`src/rtl/mem_port_arbiter.sv`:
```
// mem_port_arbiter: shares one single-ported byte memory between
// fetch (32-bit reads) and load/store (64-bit reads/writes).
//
// Ports:
//   clk, reset      clock; asynchronous active-low reset
//   if_*            fetch port: req/addr in; gnt/rvalid/rdata/err out
//   dm_*            data port: req/we/addr/wdata in; gnt/rvalid/rdata/err out
//   mem_*           memory side: en/we/addr/wdata out; rdata in,
//                   valid MEM_LAT cycles after the mem_en strobe
module mem_port_arbiter #(
  parameter int unsigned     MEM_LAT    = 1,
  parameter int unsigned     STARVE_MAX = 4,
  parameter longint unsigned MEM_BYTES  = 64'd524288
) (
  input  logic        clk,
  input  logic        reset,
  input  logic        if_req,
  input  logic [63:0] if_addr,
  output logic        if_gnt,
  output logic        if_rvalid,
  output logic [31:0] if_rdata,
  output logic        if_err,
  input  logic        dm_req,
  input  logic        dm_we,
  input  logic [63:0] dm_addr,
  input  logic [63:0] dm_wdata,
  output logic        dm_gnt,
  output logic        dm_rvalid,
  output logic [63:0] dm_rdata,
  output logic        dm_err,
  output logic        mem_en,
  output logic        mem_we,
  output logic [63:0] mem_addr,
  output logic [63:0] mem_wdata,
  input  logic [63:0] mem_rdata
);

  typedef enum logic [1:0] {
    IDLE = 2'd0,
    WAIT = 2'd1,
    RESP = 2'd2
  } state_t;

  localparam int LW = (MEM_LAT > 1) ? $clog2(MEM_LAT) : 1;
  localparam int SW = $clog2(STARVE_MAX + 1);
  localparam logic [LW-1:0] LAT_LD = LW'(MEM_LAT - 1);
  localparam logic [SW-1:0] S_MAX  = SW'(STARVE_MAX);
  localparam logic [64:0]   LIMIT  = {1'b0, MEM_BYTES};

  state_t        state;
  logic [LW-1:0] lat_cnt;
  logic [SW-1:0] starve_cnt;
  logic          own_dm;
  logic          own_st;

  logic          starved;
  logic          win_dm;
  logic          win_if;
  logic          in_range;
  logic [64:0]   acc_end;

  // Range check is done on 65 bits so an address near
  // 2^64 cannot wrap around into the valid range.
  always_comb begin
    starved  = if_req && (starve_cnt == S_MAX);
    win_dm   = dm_req && !starved;
    win_if   = if_req && !win_dm;
    acc_end  = win_dm ? ({1'b0, dm_addr} + 65'd8)
                      : ({1'b0, if_addr} + 65'd4);
    in_range = (acc_end <= LIMIT);
  end

  always_ff @(posedge clk or negedge reset) begin
    if (!reset) begin
      state      <= IDLE;
      lat_cnt    <= '0;
      starve_cnt <= '0;
      own_dm     <= 1'b0;
      own_st     <= 1'b0;
      if_gnt     <= 1'b0;
      if_rvalid  <= 1'b0;
      if_rdata   <= '0;
      if_err     <= 1'b0;
      dm_gnt     <= 1'b0;
      dm_rvalid  <= 1'b0;
      dm_rdata   <= '0;
      dm_err     <= 1'b0;
      mem_en     <= 1'b0;
      mem_we     <= 1'b0;
      mem_addr   <= '0;
      mem_wdata  <= '0;
    end else begin
      if_gnt <= 1'b0;
      dm_gnt <= 1'b0;
      mem_en <= 1'b0;
      mem_we <= 1'b0;
      unique case (state)
        IDLE: begin
          if (win_dm || win_if) begin
            own_dm   <= win_dm;
            own_st   <= win_dm && dm_we;
            if_gnt   <= win_if;
            dm_gnt   <= win_dm;
            mem_addr <= win_dm ? dm_addr : if_addr;
            if (win_dm) begin
              mem_wdata <= dm_wdata;
            end
            if (win_if) begin
              starve_cnt <= '0;
            end else if (if_req && starve_cnt != S_MAX) begin
              starve_cnt <= starve_cnt + 1'b1;
            end
            if (in_range) begin
              state   <= WAIT;
              mem_en  <= 1'b1;
              mem_we  <= win_dm && dm_we;
              lat_cnt <= LAT_LD;
            end else begin
              // Error response: skip memory, respond next cycle.
              state <= RESP;
            end
          end
        end
        WAIT: begin
          if (lat_cnt == '0) begin
            state     <= RESP;
            if_rvalid <= !own_dm;
            dm_rvalid <= own_dm;
            if (own_dm) begin
              dm_rdata <= own_st ? 64'd0 : mem_rdata;
            end else begin
              if_rdata <= mem_rdata[31:0];
            end
          end else begin
            lat_cnt <= lat_cnt - 1'b1;
          end
        end
        RESP: begin
          if (if_rvalid || dm_rvalid) begin
            state     <= IDLE;
            if_rvalid <= 1'b0;
            dm_rvalid <= 1'b0;
            if_rdata  <= '0;
            dm_rdata  <= '0;
            if_err    <= 1'b0;
            dm_err    <= 1'b0;
          end else begin
            // Reached only on the error path, one cycle after gnt.
            if_rvalid <= !own_dm;
            dm_rvalid <= own_dm;
            if_err    <= !own_dm;
            dm_err    <= own_dm;
          end
        end
        default: state <= IDLE;
      endcase
    end
  end

endmodule

```
`config.mk`:
```
export PLATFORM = ihp-sg13g2
export DESIGN_NAME = mem_port_arbiter
export DESIGN_NICKNAME = d
export VERILOG_FILES = /design/src/rtl/mem_port_arbiter.sv
export SDC_FILE = /design/constraint.sdc
export NUM_CORES = 1
export LEC_CHECK = 0
export BUFFER_PORTS_ARGS = -buffer_cell sg13g2_buf_2
export CAP_MARGIN = 0
export CORE_MARGIN = 20
export CORE_UTILIZATION = 51
export CTS_BUF_LIST = sg13g2_buf_16
export CTS_CLUSTER_DIAMETER = 50
export CTS_CLUSTER_SIZE = 5
export DETAILED_ROUTE_END_ITERATION = 10
export PLACE_DENSITY = 0.81
export REMOVE_ABC_BUFFERS = 1
export SLEW_MARGIN = 20
export SYNTH_ARGS = -nofsm -noshare
export SYNTH_HDL_FRONTEND = slang
export SYNTH_SLANG_ARGS = --single-unit
```
`constraint.sdc`:
```
create_clock -name clk -period 1.95 [get_ports clk]
set_input_delay 0.0975 -clock clk [delete_from_list [all_inputs] [get_ports clk]]
set_output_delay 0.0975 -clock clk [all_outputs]
set_load 0.02 [all_outputs]
```
==> impl_metrics.toml, run 1 <==
[die]
initial_utilization_pct = 52.62
chipWidth_um = 246.1
well_tap_count = 0
ioPinCount = 493
floorplan.die_area_um2 = 60550
core_area_um2 = 41160
chipHeight_um = 246.1
row_count = 53

[routing]
drt_pass1_iterations = 5
routedWlPerCell_um = 39.54
via_per_inst = 6.835
finalWirelength_mm = 74.46
num_vias = 12870
drc_violations_left = 0
final_antenna_net_count = 0
dr.first_iter.drc_count = 1339

[timing]
maxSlewHeadroom_pct = 81.60
timing_max_transition_violations_final = 0
fanout_violations = 0
tns_ns = 0
finalWorstSetupSlack_ns = 0.1620
setup_viol_count_final = 0
final.min_clock_period_ns = 1.788
final_hold_viol_count = 0
rsz0062_at_grt = "no"
clock_skew_ns = 0.01118
tightestPinTransition_ns = 0.4614
layout_worst_path_cycle_share_pct = 91.69
upper_clock_frequency_limit_mhz = 559.3

[power_and_ir_drop]
p_leak_uw = 0.9631
power.density_cell_area_nw_per_um2 = 807.6
maximum_resistive_drop_on_vdd_mv = 15.10

[critical_path]
critPathKind = "in -> reg"
cell_mode_on_critical_path = "nand4_1"
critical_path.n_buffers_inverters = 2
crit_family = "simple AND/OR/NAND/NOR gates"
worst-endpoint-arrival_ns = 1.94
critPathCaptureType = "flip-flop"
setup.worst_path.start_class = "input pin"
path_cells = "buf_2 > nand4_1 > nor4_2 > buf_2 > nand4_1 > nand3b_1 > a221oi_1 > nand4_1 > a221oi_1 > o21ai_1 > a21o_1"
slowest_delay_ns = 0.25
crit_path_max_fanout = 5
timing.critical_path.slowest_stage_cell = "a221oi_1"
cp_data_required_time_ns = 2.10

[placement]
buffer_ports.inserted = 492
standard_cell_area_after_detailed_placement_um2 = 26970
detailedPlace.worstSlack_ns = -0.1036
place_congestion = 0.6750
placedCellCount = 1784
place_hpwl_mm = 52.71

[logic_synthesis]
synthFlopType = "dfrbpq_1"
synth_largest_type_area_fraction_pct = 54.06
postSynthRegisterBits = 239
netlist-cell-type-count = 34
synthMostInstantiatedCell = "dfrbpq_1"
synth.cell_area_um2 = 21660
ys_top_cells_by_area = "dfrbpq_1, mux2_1, nand2_1, o21ai_1, nand4_1"
library_cell_with_the_largest_summed_area_after_synthesis = "dfrbpq_1"
netlist_top_cells_count = "dfrbpq_1, nand2_1, mux2_1, o21ai_1, buf_1"
post_synth_inst_count = 1182
yosys_warnings = 1
post_synthesis_area_per_instance_um2 = 18.32
synth.yosys.seq_area_share_pct = 54.06

[global_routing]
grt.total_usage_pct = 15.44
grtUsagemetal3_pct = 24.23
grt_pass1_wl_mm = 105.3
globalRouteOverflowTotal = 0
global_route.peak_usage_layer = "Metal2"
grt.metal4_usage_pct = 1.119
grt_antenna_before_repair = 0
metal2_usage_pct = 37.98
first_global_vias = 12374
grt_start_max_net_pins = 9

[cts]
worst_setup_hold_path_clk_slew_ns = 0.02
cts_tree = "done"
cts.root.buffer_cell = "buf_16"
cts_max_level = 3
worst_skew_pair.late_latency_ns = 0.28
post-cts-setup-buffers = 0
cts_inserted_buffers = 58
clkSinkCount = 239
clockBufferDepth = 3

[worst_hold_path]
hold_path_class = "in -> reg"

[run]
drv.max_cap_violation_count = 0

[finish]
instances_no_fill = 1883
final_design_area_no_fill_um2 = 30440
synthToLayoutAreaGrowth_pct = 40.57
finalNetCount = 2135
drive_gt1_share_pct = 31.65
antenna_cells = 0

[outcome]
outcome = "completed"
==> kinds of logic (layout without fill, tap and decap cells) <==
family	Yosys count	count (layout)	share of synthesized area (%)
AO/OA/AOI/OAI	185	185	8.117
XOR/XNOR	9	9	0.6032
buffers and inverters	99	800	3.351
flip-flops	239	239	54.06
multiplexers	178	178	14.92
AND/OR/NAND/NOR	472	472	18.94
==> cell usage in the layout (no fill, tap or decap), drive strengths merged <==
cell type	n
xor2	3
nor3	21
and4	9
or3	2
dfrbpq	239
nand2	236
mux2	178
and3	6
xnor2	6
o21ai	140
dlygate4sd3	30
a221oi	4
nor2	39
nand3	26
nor2b	3
a21oi	21
nand2b	6
a22oi	11
inv	23
nand3b	4
nand4	48
or2	15
a21o	9
nor4	22
or4	3
buf	747
and2	32
==> metal layers <==
metal	routed length, um	vias up
Metal4	5891	34
Metal2	35070	6276
Metal3	33370	805
Metal1	-	5755
Metal5	126	-
==> layout make-up <==
type | count | area (um2)
multi-input cells | 844 | 9224
inverters | 19 | 103.4
repair buffers | 712 | 6430
clock inverters | 4 | 27.22
fillers | 1634 | 10720
flip-flops and latches | 239 | 11710
clock buffers | 65 | 2948
==> tightest hold or removal path: cells and delay by family <==
kind	cells	cell delay, ns
buffers and inverters	1	0.06
AOI/OAI and AO/OA	1	0.05
and+or+nand+nor	1	0.04
==> worst paths after layout <==
check                                           from                  endpoint  slack (ns)  cells after the start
max                                       if_addr[9]      state[1]$_DFFE_PN0P_        0.16                     11
min in group asynchronous                      reset  mem_addr[50]$_DFFE_PN0P_        0.13                      1
min reg2reg                 dm_rdata[47]$_DFFE_PN0P_  dm_rdata[47]$_DFFE_PN0P_        0.28                      2
min                                    mem_rdata[33]  dm_rdata[33]$_DFFE_PN0P_        0.02                      3
max reg2reg                starve_cnt[1]$_DFFE_PN0P_      state[1]$_DFFE_PN0P_        0.19                     10
max in group asynchronous                      reset  dm_rdata[45]$_DFFE_PN0P_        1.10                      5
==> sequential cells by signal, indices dropped and copies added, names as in the netlist, 2 cells and up <==
name,count
dm_rdata,64
if_rdata,32
mem_addr,64
mem_wdata,64
starve_cnt,3
state,2
==> per-stage QoR <==
stage | util (%) | power [uW] | hold slack (ns)
after floorplan | - | 14040 | 0.1913
after global placement | 65.54 | 16980 | 0.2667
after detailed placement | 65.54 | 17190 | 0.2704
after CTS | 73.92 | 24240 | 0.0003312
after global routing | 73.96 | 25250 | -0.006007
final | 73.96 | 24590 | 0.01899
==> what timing repair did <==
item | CTS | global route
hold buffers | 29 | 1
endpoints found under the hold margin | 31 | 1
resized for setup | 0 | 1
endpoints found under the setup margin | 0 | 2
==> where the power goes <==
part | total (uW) | switching (uW) | internal [uW]
registers | 10600 | 918 | 9670
clock network | 6810 | 1970 | 4840
logic | 7180 | 4320 | 2870
total | 24600 | 7210 | 17400
Power figures use the tool's default switching activity.
==> run 2: changes to the inputs <==
--- a/config.mk
+++ b/config.mk
@@ -5,6 +5,7 @@
 export SDC_FILE = /design/constraint.sdc
 export NUM_CORES = 1
 export LEC_CHECK = 0
+export ABC_AREA = 1
 export BUFFER_PORTS_ARGS = -buffer_cell sg13g2_buf_2
 export CAP_MARGIN = 0
 export CORE_MARGIN = 20
@@ -13,8 +14,9 @@
 export CTS_CLUSTER_DIAMETER = 50
 export CTS_CLUSTER_SIZE = 5
 export DETAILED_ROUTE_END_ITERATION = 10
-export PLACE_DENSITY = 0.81
+export PLACE_DENSITY = 0.8
 export REMOVE_ABC_BUFFERS = 1
+export SKIP_CTS_REPAIR_TIMING = 1
 export SLEW_MARGIN = 20
 export SYNTH_ARGS = -nofsm -noshare
 export SYNTH_HDL_FRONTEND = slang
==> constraint.sdc (replaced) <==
create_clock -name clk -period 2 [get_ports clk]
set_input_delay 0.1 -clock clk [delete_from_list [all_inputs] [get_ports clk]]
set_output_delay 0.1 -clock clk [all_outputs]
set_load 0.02 [all_outputs]
==> run 2 against run 1 <==
The flow now finishes with violations (setup timing). Worst hold slack worse by 0.0058 ns. Final cell count up 19%. Via count increased by 14%. Core utilization is 1.2 points higher. Sequential share of layout area is 1.7 points lower. Synthesized cell count up 22%. Critical path type unchanged. Critical endpoint is now mem_we$_DFF_PN0_. Largest cell class unchanged.
==> impl_metrics.toml, run 2 <==
[outcome]
outcome = "finished with violations"
violations = "setup timing"

[routing]
num_vias = 14619
dr.first_iter.drc_count = 1538
drt_pass1_iterations = 5
detailroute.wirelength.metal3_mm = 33.96
topRoutingLayerUsed = "Metal5"
finalWirelength_mm = 79.71
via_per_inst = 6.521
drc_violations_left = 0
detail_route.wirelength.metal2_mm = 37.72
routedWlPerCell_um = 35.55
final_antenna_net_count = 0
detailroute.wirelength.metal4_mm = 7.671

[finish]
synthToLayoutAreaGrowth_pct = 44.30
layout.cells.most_common = "buf_2"
finalNetCount = 2494
fillerInstances = 1727
instances_no_fill = 2242
antenna_cells = 0
drive_gt1_share_pct = 28.68
finalCoreUtilization_pct = 75.14
biggestRegsByFlops = "dm_rdata: 64 flops, mem_addr: 64 flops, mem_wdata: 64 flops"
final_design_area_no_fill_um2 = 31880
commonest_non_fill_non_tap_cells_in_the_layout = "buf_2, buf_1, dfrbpq_1"

[timing]
maxSlewHeadroom_pct = 79.68
final.min_clock_period_ns = 2.312
layout_worst_path_cycle_share_pct = 115.6
finalWorstSetupSlack_ns = -0.3125
tns_ns = -1.175
upper_clock_frequency_limit_mhz = 432.4
fanout_violations = 0
clock_skew_ns = 0.01306
rsz0062_at_grt = "yes"
timing_max_transition_violations_final = 0
tightestPinTransition_ns = 0.5095
setup_viol_count_final = 4
final_hold_viol_count = 0

[placement]
place_congestion = 0.6370
placedCellCount = 2132
standard_cell_area_after_detailed_placement_um2 = 28150
place_hpwl_mm = 55.47
buffer_ports.inserted = 492

[logic_synthesis]
post_synthesis_area_per_instance_um2 = 15.36
synth_mux_area_share_pct = 5.503
netlist-cell-type-count = 26
synthFlopType = "dfrbpq_1"
netlist_top_cells_count = "dfrbpq_1, o21ai_1, nand2_1, inv_1, nand3_1"
synth.cell_area_um2 = 22090
postSynthRegisterBits = 239
synth_largest_type_area_fraction_pct = 53.00
synthMostInstantiatedCell = "dfrbpq_1"
yosys.area_share.simple_pct = 22.22
synth.yosys.seq_area_share_pct = 53.00
xor_xnor_cell_area_share_of_the_yosys_netlist_pct = 0.6570
ys_top_cells_by_area = "dfrbpq_1, o21ai_1, nand2_1, nand3_1, mux2_1"
synth_compound_area_share_pct = 12.00
yosys_warnings = 1
library_cell_with_the_largest_summed_area_after_synthesis = "dfrbpq_1"
synth_comb_area_leader = "simple AND/OR/NAND/NOR gates"
post_synth_inst_count = 1438

[critical_path]
timing.critical_path.slowest_stage_cell = "nor3_2"
crit-reg2reg-launch = "starve_cnt[0]$_DFFE_PN0P_"
worst_setup_path_startpoint = "if_addr[3]"
slowest_delay_ns = 0.22
path_cells = "buf_16 > nand2_2 > nor2_2 > nand2b_1 > buf_2 > nor3_2 > nand4_1 > nor3_2 > nand3_1 > nor3_2 > nand3_1 > nor3_2 > nand3_1 > o21ai_1 > nand2_1 > nor2_2 > nand2_2 > nand2_2 > nand2_2 > nor2_2 > buf_1 > inv_2 > nor3_2"
crit_path_max_fanout = 5
r2r_end = "mem_we$_DFF_PN0_"
worst-endpoint-arrival_ns = 2.45
critPathKind = "in -> reg"
critPathCaptureType = "flip-flop"
cell_count_of_the_worst_reg_to_reg_path = 18
setup.worst_path.start_class = "input pin"
cp_data_required_time_ns = 2.14
worst-r2r-setup-slack_ns = 0.11
worst_setup_path_endpoint = "mem_we$_DFF_PN0_"
cell_mode_on_critical_path = "nor3_2"

[global_routing]
grt_start_max_net_pins = 9
grt_pass1_wl_mm = 106.5
first_global_vias = 13435
grt_antenna_before_repair = 0
grt.total_usage_pct = 15.26
globalRouteOverflowTotal = 0

[cts]
worst_skew_pair.late_latency_ns = 0.28
cts_max_level = 3
clkSinkCount = 239
worst_setup_hold_path_clk_slew_ns = 0.02
clockBufferDepth = 3
cts.root.buffer_cell = "buf_16"
cts_inserted_buffers = 58
cts_tree = "done"

[die]
chipHeight_um = 248.1
row_count = 54
ioPinCount = 493
initial_utilization_pct = 52.07
floorplan.die_area_um2 = 61570
core_area_um2 = 42420
well_tap_count = 0
chipWidth_um = 248.1

[run]
drv.max_cap_violation_count = 0

[worst_hold_path]
hold_path_class = "in -> reg"
hold_path_depth = 3

[power_and_ir_drop]
p_leak_uw = 0.9514
power.density_cell_area_nw_per_um2 = 767.5
maximum_resistive_drop_on_vdd_mv = 41.09
[run 2: cell types whose count changed in the layout (fill, tap and decap cells not counted), sizes merged, moves of 22 or more]
cell and delta:
o21ai +57, nand2 -36, nand4 -34, nor3 +22
mux2 -111, nor2 +99, inv +151, nand2b +24
and2 -30, nand3 +118, buf +103, a21oi +62
[run 2: how the worst min path moves through the flow]
stage,startpoint,end
detailed placement,mem_rdata[43],dm_rdata[43]$_DFFE_PN0P_
finish,mem_rdata[19],if_rdata[19]$_DFFE_PN0P_
CTS,mem_rdata[62],dm_rdata[62]$_DFFE_PN0P_
global placement,mem_rdata[49],dm_rdata[49]$_DFFE_PN0P_
global route,dm_wdata[1],mem_wdata[1]$_DFFE_PN0P_
floorplan,reset,dm_err$_DFFE_PN0P_
[run 2: report_power, final]
part	internal [uW]	switching, uW
Sequential	9470	946
Combinational	2670	4730
Clock	4720	1930
Total	16900	7610
[run 2: layer usage]
| metal | GRT usage, % | up-vias |
|---|---|---|
| Metal1 | - | 6590 |
| Metal2 | 37.51 | 6928 |
| Metal3 | 23.69 | 1057 |
| Metal4 | 1.356 | 44 |
| Metal5 | 0.1067 | - |
[run 2: kinds of logic (layout without fill, tap and decap cells)]
family	after synthesis	in the layout
AOI/OAI and AO/OA	289	289
xor gates and xnor gates	10	10
buffers and inverters	244	1048
DFF	239	239
muxes	67	67
and+or+nand+nor	589	589
[run 2: cell type report]
type / count / area [um2] / area share [%]
clock inverters: 4 / 27.22 / 0.08537
flip-flops and latches: 239 / 11710 / 36.73
repair buffers: 809 / 7225 / 22.66
inverters: 170 / 930.8 / 2.920
clock buffers: 65 / 2948 / 9.249
multi-input cells: 955 / 9039 / 28.36
[run 2: stage by stage]
step	power, uW	setup WS [ns]	hold slack [ns]
finish	24470	-0.3125	0.01322
global route	25110	-0.4725	-0.0007170
CTS	24010	-0.3082	-0.02038
detailed placement	17030	-0.5678	0.2730
global placement	16780	-0.4899	0.2688
floorplan	14110	-4.540	0.1970
[run 2: worst max-delay path, delay by kind of cell]
| kind | cells | cell delay [ns] |
|---|---|---|
| buffers and inverters | 4 | 0.28 |
| AO/OA/AOI/OAI | 1 | 0.12 |
| AND/OR/NAND/NOR | 18 | 1.93 |
==> run 3: changes to the inputs <==
--- a/config.mk
+++ b/config.mk
@@ -14,7 +14,8 @@
 export CTS_CLUSTER_DIAMETER = 50
 export CTS_CLUSTER_SIZE = 5
 export DETAILED_ROUTE_END_ITERATION = 10
-export PLACE_DENSITY = 0.8
+export HOLD_SLACK_MARGIN = 0.15
+export PLACE_DENSITY = 0.82
 export REMOVE_ABC_BUFFERS = 1
 export SKIP_CTS_REPAIR_TIMING = 1
 export SLEW_MARGIN = 20
==> run 3 against run 2 <==
The run still ends with setup timing unresolved. Combinational power grew 8.0%. Final cell count up 6.8%. Setup slack lost 0.068 ns. Clock power up 2%. Core utilization up 5.8 points. Routed wire length is 17% higher. Total power grew 3.5%. Critical path type unchanged. Critical endpoint is now state[1]$_DFFE_PN0P_. Largest power group unchanged.
==> impl_metrics.toml, run 3 (synthesized netlist as in run 2, its figures left out) <==
[critical_path]
setup.worst_path.start_class = "input pin"
timing.critical_path.slowest_stage_cell = "nand4_1"
worst-endpoint-arrival_ns = 2.54
worst-r2r-setup-slack_ns = 0.06
crit_path_max_fanout = 3
critPathKind = "in -> reg"
slowest_delay_ns = 0.19
critPathCaptureType = "flip-flop"
cp_data_required_time_ns = 2.16
cell_count_of_the_worst_reg_to_reg_path = 14
cell_mode_on_critical_path = "nand2_2"

[cts]
cts_inserted_buffers = 59
worst_setup_hold_path_clk_slew_ns = 0.02
cts_tree = "done"
clockBufferDepth = 3
worst_skew_pair.late_latency_ns = 0.28
clkSinkCount = 239
cts.root.buffer_cell = "buf_16"
cts_max_level = 3

[timing]
fanout_violations = 0
setup_viol_count_final = 4
upper_clock_frequency_limit_mhz = 420.2
layout_worst_path_cycle_share_pct = 119.0
hold_ws_ns = 0.1401
final_hold_viol_count = 0
finalWorstSetupSlack_ns = -0.3800
clock_skew_ns = 0.01326
final.min_clock_period_ns = 2.380
rsz0062_at_grt = "yes"
timing_max_transition_violations_final = 0
tightestPinTransition_ns = 0.6042
maxSlewHeadroom_pct = 75.90

[placement]
standard_cell_area_after_detailed_placement_um2 = 28090
place_congestion = 0.6471
buffer_ports.inserted = 492
place_hpwl_mm = 55.61

[die]
ioPinCount = 493
floorplan.die_area_um2 = 61570
chipWidth_um = 248.1
well_tap_count = 0
initial_utilization_pct = 52.07
chipHeight_um = 248.1
row_count = 54
core_area_um2 = 42420

[outcome]
outcome = "finished with violations"
violations = "setup timing"

[finish]
finalNetCount = 2646
layout.area.seq_um2 = 11710
antenna_cells = 0
commonest_non_fill_non_tap_cells_in_the_layout = "buf_2, buf_1, dfrbpq_1"
multi_input_combinational_cell_area_um2 = 9076
synthToLayoutAreaGrowth_pct = 55.51
fillerInstances = 1390
layout.cells.most_common = "buf_2"
biggestRegsByFlops = "dm_rdata: 64 flops, mem_addr: 64 flops, mem_wdata: 64 flops"
final_design_area_no_fill_um2 = 34360
drive_gt1_share_pct = 27.19

[routing]
num_vias = 16324
routedWlPerCell_um = 39.04
drt_pass1_iterations = 5
drc_violations_left = 0
final_antenna_net_count = 0
dr.first_iter.drc_count = 2172
finalWirelength_mm = 93.47
via_per_inst = 6.819

[global_routing]
grt.total_usage_pct = 15.46
grt_antenna_before_repair = 0
grt_pass1_wl_mm = 107.2
globalRouteOverflowTotal = 0
first_global_vias = 13343
grt_start_max_net_pins = 9

[power_and_ir_drop]
maximum_resistive_drop_on_vdd_mv = 15.57
p_leak_uw = 0.8856
total_power_uw = 25330
power.density_cell_area_nw_per_um2 = 737.3

[run]
drv.max_cap_violation_count = 0

[worst_hold_path]
hold_path_depth = 3
hold_path_class = "in -> reg"
==> run 3: changes by cell type in the layout (fill, tap and decap cells not counted), sizes merged <==
cell / previous run / this run
inv: 174 / 175
buf: 850 / 848
dlygate4sd3: 24 / 177
==> run 3: worst paths after layout <==
| kind | startpoint | endpoint |
|---|---|---|
| max | if_addr[12] | state[1]$_DFFE_PN0P_ |
| min | dm_addr[44] | mem_addr[44]$_DFFE_PN0P_ |
| max reg2reg | starve_cnt[0]$_DFFE_PN0P_ | mem_addr[13]$_DFFE_PN0P_ |
| min reg2reg | mem_addr[9]$_DFFE_PN0P_ | mem_addr[9]$_DFFE_PN0P_ |
| max in group asynchronous | reset | mem_wdata[3]$_DFFE_PN0P_ |
| min in group asynchronous | reset | mem_addr[10]$_DFFE_PN0P_ |
==> run 3: cell type report <==
cell class	instances	share of cell area [%]
multi-input combinational	955	26.42
inverter	170	2.704
sequential	239	34.08
clock inverter	5	0.1215
timing repair buffer	960	28.10
clock buffer	65	8.582
==> run 3: power breakdown <==
part	switching, uW	total (uW)	internal [uW]
sequential	1090	10600	9470
clock	2050	6780	4730
combinational	5190	7990	2800
total	8330	25300	17000
==> run 3: through the flow <==
step / setup TNS [ns] / setup slack (ns) / utilization, % / cells
floorplan: -609.13 / -4.540 / - / 1364
global placement: -1.631 / -0.4433 / 66.20 / 2129
detailed placement: -2.162 / -0.5789 / 66.20 / 2129
CTS: -1.385 / -0.2865 / 73.25 / 2199
global route: -4.804 / -0.5269 / 80.98 / 2394
finish: -1.330 / -0.3800 / 80.98 / 2394
==> run 3: critical path: cells and delay by family <==
kind,cells,cell delay [ns]
buffers and inverters,4,0.40
and+or+nand+nor,19,1.89
AOI/OAI and AO/OA,2,0.15
==> run 3: layer usage <==
| layer | share of wire (%) | up-vias | routed length (um) | global-route usage, % |
|---|---|---|---|---|
| Metal5 | 1.3 | - | 1195 | 0.2358 |
| Metal4 | 14 | 155 | 12720 | 1.207 |
| Metal3 | 41 | 1616 | 37910 | 23.60 |
| Metal2 | 45 | 7678 | 41650 | 38.54 |
| Metal1 | - | 6875 | - | - |
